--- config.mk ---
export PLATFORM = ihp-sg13g2
export DESIGN_NAME = adc_serial_emulator_flat
export DESIGN_NICKNAME = d
export VERILOG_FILES = /design/src/rtl/adc_serial_emulator_if.sv /design/src/rtl/adc_serial_emulator.sv /design/src/flat_wrapper.sv
export SDC_FILE = /design/constraint.sdc
export NUM_CORES = 1
export LEC_CHECK = 0
export BUFFER_PORTS_ARGS = -buffer_cell sg13g2_buf_2
export CORE_AREA = 25 25 184 187
export CTS_CLUSTER_SIZE = 8
export DETAILED_ROUTE_END_ITERATION = 7
export DIE_AREA = 0 0 209 212
export GPL_ROUTABILITY_DRIVEN = 0
export GPL_TIMING_DRIVEN = 0
export PLACE_DENSITY = 0.64
export SYNTH_ARGS = -nofsm -noshare
export SYNTH_HDL_FRONTEND = slang
export SYNTH_SLANG_ARGS = --single-unit
--- constraint.sdc ---
create_clock -name clk_50M -period 2.8 [get_ports clk_50M]
set_clock_uncertainty 0.2 [all_clocks]
set_input_delay 0.56 -clock clk_50M [delete_from_list [all_inputs] [get_ports clk_50M]]
set_output_delay 0.56 -clock clk_50M [all_outputs]
set_load 0.05 [all_outputs]
--- src/rtl/adc_serial_emulator_if.sv ---
// adc_serial_emulator_if: sample-pair handshake feeding the ADC emulator holding register.
interface adc_serial_emulator_if #(parameter int DATA_W = 12);
  logic valid;
  logic ready;
  logic [DATA_W-1:0] ch0;
  logic [DATA_W-1:0] ch1;
  modport master(output valid, ch0, ch1, input ready);
  modport slave(input valid, ch0, ch1, output ready);
endinterface

--- src/rtl/adc_serial_emulator.sv ---
// adc_serial_emulator: serial dual-channel ADC stand-in driven by oversampled CS/SCLK.
// Define ADC_EMU_RAMP_PATTERN_EN to replace the sample handshake with an internal ramp.
module adc_serial_emulator #(
  parameter int DATA_W      = 12,
  parameter int LEAD_ZEROS  = 2,
  parameter int TRAIL_ZEROS = 2,
  parameter int FRAME_BITS  = LEAD_ZEROS + DATA_W + TRAIL_ZEROS
) (
  input  logic        clk_50M,
  input  logic        reset,
  input  logic        adc_cs_n,
  input  logic        adc_sclk,
  output logic        sdata0,
  output logic        sdata1,
  adc_serial_emulator_if.slave smp,
  output logic        frame_done,
  output logic        frame_abort,
  output logic        underrun,
  output logic [15:0] frame_count
);
  localparam int CW = $clog2(FRAME_BITS + 1);
  typedef enum logic [1:0] {IDLE, SHIFT, WAIT_CS} state_t;
  state_t                state_q;
  logic [2:0]            cs_q, sclk_q;
  logic [FRAME_BITS-1:0] sh0_q, sh1_q, f0, f1;
  logic [CW-1:0]         bit_cnt_q, bit_nxt;
  logic [DATA_W-1:0]     w0, w1;
  logic [15:0]           fc_q;
  logic have, cs_fall, cs_rise, sclk_fall, sd0_q, sd1_q, done_q, abort_q, urun_q;
`ifdef ADC_EMU_RAMP_PATTERN_EN
  logic [DATA_W-1:0] ramp_q;
  assign w0        = ramp_q;
  assign w1        = ~ramp_q;
  assign have      = 1'b1;
  assign smp.ready = 1'b0;
`else
  logic [DATA_W-1:0] hold0_q, hold1_q, last0_q, last1_q;
  logic              pend_q, accept;
  assign have      = pend_q;
  assign w0        = pend_q ? hold0_q : last0_q;
  assign w1        = pend_q ? hold1_q : last1_q;
  assign smp.ready = ~pend_q;
  assign accept    = smp.valid & ~pend_q;
`endif
  assign f0        = {{LEAD_ZEROS{1'b0}}, w0, {TRAIL_ZEROS{1'b0}}};
  assign f1        = {{LEAD_ZEROS{1'b0}}, w1, {TRAIL_ZEROS{1'b0}}};
  assign cs_fall   = cs_q[2] & ~cs_q[1];
  assign cs_rise   = ~cs_q[2] & cs_q[1];
  assign sclk_fall = sclk_q[2] & ~sclk_q[1];
  assign bit_nxt   = bit_cnt_q + 1'b1;
  assign sdata0      = sd0_q;
  assign sdata1      = sd1_q;
  assign frame_done  = done_q;
  assign frame_abort = abort_q;
  assign underrun    = urun_q;
  assign frame_count = fc_q;
  always_ff @(posedge clk_50M or posedge reset) begin
    if (reset) begin
      state_q   <= IDLE;
      cs_q      <= '1;
      sclk_q    <= '0;
      sh0_q     <= '0;
      sh1_q     <= '0;
      bit_cnt_q <= '0;
      sd0_q     <= 1'b0;
      sd1_q     <= 1'b0;
      done_q    <= 1'b0;
      abort_q   <= 1'b0;
      urun_q    <= 1'b0;
      fc_q      <= '0;
`ifdef ADC_EMU_RAMP_PATTERN_EN
      ramp_q    <= '0;
`else
      hold0_q   <= '0;
      hold1_q   <= '0;
      last0_q   <= '0;
      last1_q   <= '0;
      pend_q    <= 1'b0;
`endif
    end else begin
      cs_q    <= {cs_q[1:0], adc_cs_n};
      sclk_q  <= {sclk_q[1:0], adc_sclk};
      done_q  <= 1'b0;
      abort_q <= 1'b0;
      urun_q  <= 1'b0;
      case (state_q)
        IDLE: if (cs_fall) begin
          // first frame bit goes out now; the register keeps the rest, MSB next
          sd0_q     <= f0[FRAME_BITS-1];
          sd1_q     <= f1[FRAME_BITS-1];
          sh0_q     <= f0 << 1;
          sh1_q     <= f1 << 1;
          bit_cnt_q <= '0;
          urun_q    <= ~have;
          state_q   <= SHIFT;
`ifndef ADC_EMU_RAMP_PATTERN_EN
          if (pend_q) begin
            last0_q <= hold0_q;
            last1_q <= hold1_q;
            pend_q  <= 1'b0;
          end
`endif
        end
        SHIFT: if (cs_rise) begin
          abort_q <= 1'b1;
          sd0_q   <= 1'b0;
          sd1_q   <= 1'b0;
          state_q <= IDLE;
        end else if (sclk_fall) begin
          bit_cnt_q <= bit_nxt;
          if (bit_nxt == CW'(FRAME_BITS)) begin
            sd0_q   <= 1'b0;
            sd1_q   <= 1'b0;
            done_q  <= 1'b1;
            fc_q    <= fc_q + 1'b1;
            state_q <= WAIT_CS;
`ifdef ADC_EMU_RAMP_PATTERN_EN
            ramp_q  <= ramp_q + 1'b1;
`endif
          end else begin
            sd0_q <= sh0_q[FRAME_BITS-1];
            sd1_q <= sh1_q[FRAME_BITS-1];
            sh0_q <= sh0_q << 1;
            sh1_q <= sh1_q << 1;
          end
        end
        WAIT_CS: if (cs_rise) state_q <= IDLE;
        default: state_q <= IDLE;
      endcase
`ifndef ADC_EMU_RAMP_PATTERN_EN
      if (accept) begin
        hold0_q <= smp.ch0;
        hold1_q <= smp.ch1;
        pend_q  <= 1'b1;
      end
`endif
    end
  end
endmodule

--- src/flat_wrapper.sv ---
// flat-port wrapper written by rule: the top's interface ports become plain ports
module adc_serial_emulator_flat 
#(
  parameter int DATA_W      = 12,
  parameter int LEAD_ZEROS  = 2,
  parameter int TRAIL_ZEROS = 2,
  parameter int FRAME_BITS  = LEAD_ZEROS + DATA_W + TRAIL_ZEROS
)
  (clk_50M, reset, adc_cs_n, adc_sclk, sdata0, sdata1, frame_done, frame_abort, underrun, frame_count, smp_valid, smp_ch0, smp_ch1, smp_ready);
  adc_serial_emulator_if #(.DATA_W(DATA_W)) smp_i ();
  input  logic clk_50M;
  input  logic reset;
  input  logic adc_cs_n;
  input  logic adc_sclk;
  output logic sdata0;
  output logic sdata1;
  output logic frame_done;
  output logic frame_abort;
  output logic underrun;
  output logic [15:0] frame_count;
  input wire logic [$bits(smp_i.valid)-1:0] smp_valid;
  input wire logic [$bits(smp_i.ch0)-1:0] smp_ch0;
  input wire logic [$bits(smp_i.ch1)-1:0] smp_ch1;
  output wire logic [$bits(smp_i.ready)-1:0] smp_ready;
  assign smp_i.valid = smp_valid;
  assign smp_i.ch0 = smp_ch0;
  assign smp_i.ch1 = smp_ch1;
  assign smp_ready = smp_i.ready;
  adc_serial_emulator #(.DATA_W(DATA_W), .LEAD_ZEROS(LEAD_ZEROS), .TRAIL_ZEROS(TRAIL_ZEROS), .FRAME_BITS(FRAME_BITS)) u_core (.clk_50M(clk_50M), .reset(reset), .adc_cs_n(adc_cs_n), .adc_sclk(adc_sclk), .sdata0(sdata0), .sdata1(sdata1), .smp(smp_i), .frame_done(frame_done), .frame_abort(frame_abort), .underrun(underrun), .frame_count(frame_count));
endmodule
# Word level (Yosys, flattened, before mapping)
# Cells that the tools add are included.
# totals
regBits,115
inputBits,29
out_inout_bits,22
word_cells,90
# classes
addsub,2
n_eq_ne,10
n_mux,41
bitwise,9
reduce_logical,11
# op_table
operator,count
$mux W16,8
$pmux W16 S2,2
$mux W12,2
$mux W1,17
$add A16 B1 Y16 const B,1
$mux W5,3
$reduce_and A4 Y1,3
$mux W2,5
$pmux W5 S2,1
$ne A2 B1 Y1 const B,3
$ne A3 B1 Y1 const B,2
$pmux W2 S3,1
$reduce_bool A2 Y1,3
$add A5 B1 Y5 const B,1
$eq A5 B5 Y1 const B,1
$not A1 Y1,5
$reduce_and A5 Y1,1
$and A1 B1 Y1,4
$ne A2 B2 Y1 const B,2
$pmux W1 S2,2
$reduce_and A2 Y1,2
$reduce_and A3 Y1,1
$eq A2 B1 Y1 const B,1
$eq A2 B2 Y1 const B,1
$logic_not A2 Y1,1

# Depth between registers and ports, before layout
# Gate-level depths: netlist of run 1.
# logic_depth
ltp_word,6
ltp_mapped,9
ltp_nobuf,5

# Worst setup path after synthesis of run 1
# OpenSTA, ideal clock, no wires.
# synth_path
kind,input -> register
startpoint,in smp_valid
endpoint,reg u_core.hold0_q[10]
setup_ns,0.122
arrival_ns,1.219
required_ns,2.478
slack_ns,1.259
cell_stages,4
path_buffers,2
path_cell_list,nor2b_1 -> buf_1 -> buf_1 -> mux2_1
# synth_between
elab_chain_cells,1
# synth_lines
item,line,rtl
"start, declared",flat_wrapper.sv:21,input wire logic [$bits(smp_i.valid)-1:0] smp_valid;
$and A1 B1 Y1,adc_serial_emulator.sv:43,assign accept = smp.valid & ~pend_q;
"end signal, assigned",adc_serial_emulator.sv:132,hold0_q <= smp.ch0;
"end, declared",adc_serial_emulator.sv:37,"logic [DATA_W-1:0] hold0_q, hold1_q, last0_q, last1_q;"
# No other way between the ends.
# A chain may end at the register's enable or synchronous reset.

# Final worst setup path of run 1
# layout_path
startpoint,reg u_core.state_q[0]
endpoint,reg u_core.sh0_q[4]
# layout_between
elab_chain_cells,3
elab_cells_between_ends,9
classes_between,eq/ne (5); mux (1); reduce/logical (3)
# layout_lines
item,line,rtl
"start, declared",adc_serial_emulator.sv:23,state_t state_q;
"start signal, assigned",adc_serial_emulator.sv:59,state_q <= IDLE;
"start signal, assigned",adc_serial_emulator.sv:95,state_q <= SHIFT;
"start signal, assigned",adc_serial_emulator.sv:108,state_q <= IDLE;
$eq A2 B1 Y1 or $logic_not A2 Y1 (tied branches),adc_serial_emulator.sv:86,case (state_q)
"$ne A2 B2 Y1 (no line), or another cell as far along",n/a,
$reduce_and A5 Y1 (no line),n/a,
"end signal, assigned",adc_serial_emulator.sv:91,sh0_q <= f0 << 1;
"end signal, assigned",adc_serial_emulator.sv:123,sh0_q <= sh0_q << 1;
"end, declared",adc_serial_emulator.sv:25,"logic [FRAME_BITS-1:0] sh0_q, sh1_q, f0, f1;"
# Several ways; a longest one is shown, not always the timed one.

==> metrics.txt, run 1 <==
largest net degree at the start of global routing=17; vias=3,186; antenna violations before repair=0; Setup Crit Path Kind=register to register; drt first pass iters=4; power per cell area=about 520 nW/um^2; failing checks=max-fanout violations; max-fanout violation count=1; cts repair resizes=0; Pint=4240 uW; Mapped Area=8730 um^2; total die area=44,300 um^2; Period Utilization, post-route=78.8%; CTS tree=built; Final setup viols=0; CTS root buf=buf_8; r2r setup slk=590 ps; Clock Power Share=24.4%; number of H-tree levels=4; clk sinks=109; postcts setup bufs=0; crit start category=register; leak pwr=1.00 uW; tap cells=0; Fillers=around 1,500; Num CTS Buffers=17; diodes inserted=0; area grow syn2layout=17.6%; CP Max Fanout=8; Cell variety after synth=30; Hold Startpoint=u_core.cs_q[1]; commonest non-fill, non-tap cell in the layout=dfrbpq_1; Fmax=0.453 GHz; most frequent cells in the layout=109 x dfrbpq_1, 74 x mux2_1, 54 x buf_2; Die Wd=209 um; Hold Crit Endpoint=u_core.cs_q[2]; Top FF cell, synth=dfrbpq_1; Mapped Avg Cell Area=about 22 um^2; Tightest Hold Check Type=register to register; RR Endpoint=u_core.sh0_q[4]; Skew-Pair Late Insertion Delay=300 ps; Comb pwr share=18.1%; R2R Path Start=u_core.state_q[0]; sequential fraction of the synthesis area=61.2%; outcome=finished with violations; CTS Hold Bufs=3; max-cap check violation count=0; synthesized instance count=397; Max IR drop VDD=0.00845 V; GRT Util Overall=4.53%; I/O Buffers=50; Pins Over Slew Limit=0; Final TNS setup=0 ps; proportion of layout cells with a drive suffix above 1=16.6%; Longest Clk Path Bufs=2; worst-margin pin slew=258 ps; Critical Path RT=2780 ps; dpl hpwl=11,100 um; number of placed I/O pins=51; clk slew on worst S/H paths=30 ps; Metal3 Usage GRT=roughly 7.6%; Nets=approximately 540; wire per inst=28.8 um; Tot Pwr=5300 uW; Die H=212 um; vias in the first global route=3,473; # DRC=0; P_sw=1060 uW; synth warn=1; #FFs+latches synth=109; vias per cell=between 6 and 7; First DRT Iteration DRCs=150; RSZ-0062 raised after global routing=no; Tmin final=between 2000 and 2500 ps; Metal4 Use GR=0%; top cells by area, synth=dfrbpq_1 61%, mux2_1 15%, o21ai_1 3.2%; Final Hold Vio Count=0; initial core utilization=34.7%; ANT nets after route=0; placement row count=42; Syn Nets=426; Metal2 track demand over resource=10.9%; Worst Reg2Reg Path Length in Cells=11; switching share of power=approximately 20%; Synth top area share=just over 60%; Routed Wire Length=14,600 um; WP data arrival=2190 ps; core footprint=25,100 um^2; part of the power in registers=57.5%; busiest grt layer=Metal2; Synth area leader=dfrbpq_1; grt ovf=0; crit end category=register; Max transition margin=roughly 90%; hold path depth=0; first-pass GRT wire length=23,300 um
==> critical path: stages, from the launching register on <==
cell      delay, ps
dfrbpq_1        180
buf_8            70
buf_1           130
inv_1           110
nand3_1          90
buf_2           130
a221oi_1        180
buf_4           150
buf_1           230
buf_4           170
buf_1           220
mux2_1          220
==> registers in the layout, summed over array words and instances, names as in the netlist <==
register and count:
u_core.bit_cnt_q 5, u_core.cs_q 3, u_core.frame_abort 1, u_core.frame_count 16, u_core.frame_done 1, u_core.have 1, u_core.hold0_q 12, u_core.hold1_q 12
u_core.last0_q 12, u_core.last1_q 12, u_core.sclk_q 3, u_core.sdata0 1, u_core.sdata1 1, u_core.sh0_q 13, u_core.sh1_q 13, u_core.state_q 2
u_core.underrun 1
==> cell families (layout without fill, tap and decap cells) <==
group	after synthesis	count (layout)	synth area share, %
AO/OA/AOI/OAI	63	63	6.73
XOR/XNOR	18	18	2.99
buffers and inverters	30	140	3.14
flip-flops	109	109	61.2
multiplexers	74	74	15.4
AND/OR/NAND/NOR	103	103	10.6
==> worst max path at each step <==
stage | startpoint | slack (ps) | end
after floorplan | reset | 880 | u_core.bit_cnt_q[0]
after global placement | reset | 440 | u_core.last0_q[6]
after detailed placement | u_core.state_q[0] | 610 | u_core.sh0_q[4]
after CTS | u_core.state_q[0] | 570 | u_core.sh0_q[4]
after global routing | u_core.state_q[0] | 440 | u_core.sh0_q[15]
final | u_core.state_q[0] | 590 | u_core.sh0_q[4]
==> cell type report <==
class	count	area, um^2	share of cell area, %
multi-input combinational	258	3120	30.4
clock buffer	17	749	7.30
timing repair buffer	90	771	7.51
inverter	8	45.4	0.442
sequential	109	5340	52.0
clock inverter	3	16.3	0.159
buffer	22	230	2.24
==> through the flow <==
stage,cell area (um^2),setup slack [ps],utilization [%],std cells,hold slack [ps]
finish,10300,593,40.8,507,44.2
global route,10300,437,40.8,507,70.1
CTS,10300,575,40.8,507,58.3
detailed placement,9450,607,37.6,484,-14.5
global placement,9190,436,36.5,447,-12.9
floorplan,8730,878,-,397,-16.4
==> power by group through the flow <==
stage	Sequential (uW)	Combinational [uW]	Clock (uW)
after floorplan	3010	744	0
final	3050	960	1290
after detailed placement	3070	968	0
after CTS	3050	972	1310
after global placement	3060	908	0
after global routing	3090	1070	1370
==> synthesized netlist by cell type (7+ instances only) <==
library cell    n
nand4_1         7
dfrbpq_1      109
buf_1          13
nor2_1          9
nand2_1        27
o21ai_1        31
mux2_1         74
a21oi_1        28
xnor2_1        15
and2_1         24
nand2b_1        8
inv_1           8
nand3_1        11
==> layer usage <==
| metal | wire (um) | vias to the layer above |
|---|---|---|
| Metal5 | 0 | - |
| Metal4 | 137 | 0 |
| Metal3 | 6800 | 38 |
| Metal2 | 7660 | 1467 |
| Metal1 | - | 1681 |
Note: power is estimated with default switching activity, not from simulation.
==> run 2, diff against run 1 <==
Clock period 2.8 ns to 1.8 ns, I/O delays scaled along.
==> run 2 against run 1 <==
Compared with the run above: the flow still finishes with violations (max-fanout violations); flip-flop and latch count unchanged; setup slack worse by 490 ps; combinational power increased by 58%; critical path depth down 1; non-clock buffer count rose by 4; clock-buffer cell count is the same; via count up 0.53%; maximum frequency increased by 30%; critical path type unchanged; highest routed layer unchanged.
==> metrics.txt, run 2 (synthesized netlist as in run 1, its figures left out) <==
outcome=finished with violations; failing checks=max-fanout violations; worst-margin pin slew=around 260 ps; Skew-Pair Late Insertion Delay=300 ps; max-cap check violation count=0; Crit-path slowest cell=buf_1; Fmax=0.591 GHz; vias per cell=about 6.3; CP dominant cell by count=buf_1; family with the most delay on the worst path=buffers and inverters; commonest non-fill, non-tap cell in the layout=dfrbpq_1; grt ovf=0; Final Cell Area=10,400 um^2; wire per inst=between 20 and 30 um; most frequent cells in the layout=109 x dfrbpq_1, 74 x mux2_1, 56 x buf_2; First DRT Iteration DRCs=126; Nets=539; crit-path cells=buf_8 -> buf_4 -> nor2b_2 -> buf_8 -> buf_1 -> buf_1 -> buf_1 -> nand2_1 -> o21ai_1 -> mux2_1; CTS tree=built; largest net degree at the start of global routing=17; Metal2 WL=approximately 7800 um; Longest Clk Path Bufs=2; proportion of layout cells with a drive suffix above 1=17.8%; Metal4 wire len=83 um; number of H-tree levels=4; Tightest Hold Check Type=register to register; core footprint=25,100 um^2; Metal3 wire len=6830 um; GRT Util Overall=4.54%; initial core utilization=34.7%; Period Utilization, post-route=94.1%; diodes inserted=0; ANT nets after route=0; antenna violations before repair=0; Final setup viols=0; Die Wd=209 um; dpl hpwl=around 11,000 um; max reg flops=16; # DRC=0; Die H=212 um; Post-Place Cell Area=~9500 um^2; Non-Filler Instances=~500; RSZ-0062 raised after global routing=no; Final TNS setup=0 ps; Tmin final=approximately 1700 ps; Max transition margin=89.7%; Num CTS Buffers=17; Final Hold Vio Count=0; Routed Wire Length=around 15,000 um; Critical Path RT=1780 ps; power per cell area=797 nW/um^2; crit end category=register; number of placed I/O pins=roughly 50; vias in the first global route=3,482; drt first pass iters=4; placement row count=42; Setup Crit Path Kind=register to register; WP data arrival=1680 ps; crit path buf inv count=6; clk slew on worst S/H paths=30 ps; Pins Over Slew Limit=0; crit start category=register; Max IR drop VDD=0.0133 V; CP Max Fanout=8; vias=approximately 3,200; area grow syn2layout=18.8%; Tot Pwr=between 8000 and 9000 uW; I/O Buffers=50; max-fanout violation count=1; first-pass GRT wire length=23,300 um; Post-Place Cells=roughly 480; max incr delay on CP=220 ps; clk sinks=109; tap cells=0; leak pwr=0.999 uW; total die area=approximately 44,000 um^2; CTS root buf=buf_8
-- run 2: path summary, 6_finish.rpt --
| check | start | end | slack (ps) | cells after the start |
|---|---|---|---|---|
| hold reg to reg | u_core.cs_q[1] | u_core.cs_q[2] | 40 | 0 |
| min in group asynchronous | reset | u_core.sh1_q[7] | 220 | 3 |
| hold / removal | u_core.cs_q[1] | u_core.cs_q[2] | 40 | 0 |
| setup reg to reg | u_core.state_q[0] | u_core.sh0_q[8] | 110 | 10 |
| max in group asynchronous | reset | u_core.frame_count[14] | 440 | 6 |
| setup / recovery | u_core.state_q[0] | u_core.sh0_q[8] | 110 | 10 |
-- run 2: repair_timing --
item                                   in CTS  in global routing
setup buffers                               2                  0
hold buffers                                5                  0
setup endpoints to repair                  38                 28
gates resized for setup                     8                  5
pin swaps                                   1                  1
endpoints found under the hold margin       5                  0
-- run 2: area by class of cell --
class,instances,area [um^2]
multi-input cells,258,3120
clock inverters,3,16.3
fillers,1482,14800
clock buffers,17,749
plain buffers,22,230
inverters,8,47.2
repair buffers,94,869
flip-flops and latches,109,5340
-- run 2: layer usage --
metal   global-route usage, %  up-vias  part of all wire [%]
Metal1                      -     1690                     -
Metal2                   10.9     1483                    53
Metal3                   7.56       30                    47
Metal4                      0        0                  0.57
Metal5                      0        -                     0
-- run 2: report_power, final --
part | switching [uW] | total [uW] | internal [uW]
clock network | 673 | 2010 | 1340
registers | 310 | 4740 | 4430
logic | 666 | 1520 | 851
total | 1650 | 8270 | 6620
-- run 2: worst reg2reg max path, stage by stage, from the launching register on --
cell	delay, ps
dfrbpq_1	190
buf_8	70
buf_4	100
nor2b_2	120
buf_8	80
buf_1	150
buf_1	130
buf_1	220
nand2_1	140
o21ai_1	60
mux2_1	110
-- run 2: per-stage QoR --
step                worst slack, ps  hold WS, ps  utilization, %
finish                          107         41.8            41.2
detailed placement             -393        -14.5            37.6
floorplan                      77.6        -16.4               -
CTS                            18.6         30.2            41.1
global placement               -364        -12.9            36.5
global route                   17.2         2.68            41.2
==> run 3, diff against run 2 <==
Settings changed: CORE_AREA 25 25 184 187 to 25 25 166 169, DIE_AREA 0 0 209 212 to 0 0 191 194, PLACE_DENSITY 0.64 to 0.76.
==> run 3 against run 2 <==
Compared with the run above: the flow still finishes with violations (max-fanout violations); total power increased by 0.43%; final area increased by 0.14%; highest routed layer unchanged; hold slack got worse by 25 ps; largest power group unchanged; critical path depth decreased by 3.
==> metrics.txt, run 3 (synthesized netlist as in run 1, its figures left out) <==
leak pwr=between 0.6 and 0.7 uW; proportion of layout cells with a drive suffix above 1=17.7%; grt ovf=0; Tightest Hold Check Type=register to register; Num CTS Buffers=17; number of H-tree levels=4; crit end category=register; Tmin final=1660 ps; tap cells=0; commonest non-fill, non-tap cell in the layout=dfrbpq_1; Post-Place Cells=484; initial core utilization=44.5%; ANT nets after route=0; Crit-path slowest cell=buf_1; Die Wd=191 um; Fillers=1,018; Longest Clk Path Bufs=2; flip-flop and latch area=5340 um^2; Setup Crit Path Kind=register to register; clk slew on worst S/H paths=30 ps; # DRC=0; wire per inst=28.6 um; First DRT Iteration DRCs=156; I/O Buffers=50; CTS tree=built; Max IR drop VDD=between 0.01 and 0.015 V; outcome=finished with violations; Routed Wire Length=14,700 um; Nets=541; Metal2 WL=7930 um; drt first pass iters=4; max-fanout violation count=1; max reg flops=16; max-cap check violation count=0; worst-margin pin slew=about 240 ps; RSZ-0062 raised after global routing=no; R2R Path Start=u_core.have; Final setup viols=0; Max transition margin=just over 90%; vias in the first global route=3,424; max incr delay on CP=around 220 ps; diodes inserted=0; core footprint=around 20,000 um^2; Critical Path RT=1780 ps; Skew-Pair Late Insertion Delay=between 200 and 300 ps; antenna violations before repair=0; family with the most delay on the worst path=buffers and inverters; number of placed I/O pins=51; Tot Pwr=8300 uW; multi-input logic area=3120 um^2; CP Max Fanout=8; CP dominant cell by count=buf_1; first-pass GRT wire length=23,000 um; Final Cell Area=10,400 um^2; Non-Filler Instances=513; r2r setup slk=140 ps; total die area=37,100 um^2; WP data arrival=1640 ps; Metal3 wire len=6580 um; Final Hold Vio Count=0; Pins Over Slew Limit=0; most frequent cells in the layout=109 x dfrbpq_1, 74 x mux2_1, 56 x buf_2; CTS root buf=buf_8; Post-Place Cell Area=between 9000 and 10,000 um^2; power per cell area=between 700 and 800 nW/um^2; failing checks=max-fanout violations; critical path startpoint=u_core.have; vias=3,205; clk sinks=between 100 and 150; crit path buf inv count=5; WHS=16.5 ps; largest net degree at the start of global routing=17; Metal4 wire len=169 um; area grow syn2layout=18.9%; placement row count=37; GRT Util Overall=5.44%; Period Utilization, post-route=92.2%; crit start category=register; dpl hpwl=10,900 um; Fmax=roughly 0.6 GHz; Hold Startpoint=u_core.sclk_q[1]; vias per cell=around 6.2; crit-path cells=buf_1 -> buf_1 -> nor2b_1 -> buf_1 -> buf_1 -> buf_1 -> mux2_1; Die H=roughly 190 um
## run 3: cell types whose count changed in the layout (fill, tap and decap cells not counted), sizes merged
cell and change:
buf +3, dlygate4sd3 -1
## run 3: metrics by stage
stage | util (%) | worst slack, ps | TNS (ps)
3_3_place_gp | 46.9 | -341 | -35530
3_5_place_dp | 48.2 | -377 | -5630
5_1_grt | 53.0 | 4.27 | 0
6_report | 53.0 | 140 | 0
4_1_cts | 52.7 | 24.2 | 0
2_1_floorplan | - | 77.6 | 0
## run 3: final timing paths
check,to,cells past startpoint
worst min-delay path,u_core.sclk_q[2],0
worst max register to register,u_core.hold0_q[9],7
worst min register to register,u_core.sclk_q[2],0
min in group asynchronous,u_core.sh1_q[5],4
max in group asynchronous,u_core.bit_cnt_q[4],6
worst max-delay path,u_core.hold0_q[9],7
## run 3: area by class of cell
| type | instances | share of cell area, % |
|---|---|---|
| clock inverters | 3 | 0.157 |
| plain buffers | 22 | 2.22 |
| clock buffers | 17 | 7.22 |
| repair buffers | 96 | 8.51 |
| multi-input cells | 258 | 30.0 |
| inverters | 8 | 0.454 |
| flip-flops and latches | 109 | 51.4 |
## run 3: timing repair
action | 4_1_cts | 5_1_grt
hold buffers | 4 | 0
resized for setup | 8 | 6
endpoints found under the hold margin | 4 | 0
pin swaps | 1 | 1
setup endpoints to repair | 27 | 39
setup buffers | 4 | 1
gates cloned | 0 | 0
## run 3: power by group
part / switching, uW / internal [uW]
clock: 675 / 1330
sequential: 330 / 4430
combinational: 679 / 853
total: 1680 / 6620
## run 3: layer usage
| metal | global-route usage [%] | share of wire (%) |
|---|---|---|
| Metal5 | 0 | 0 |
| Metal4 | 0 | 1.2 |
| Metal3 | 8.73 | 45 |
| Metal2 | 13.6 | 54 |
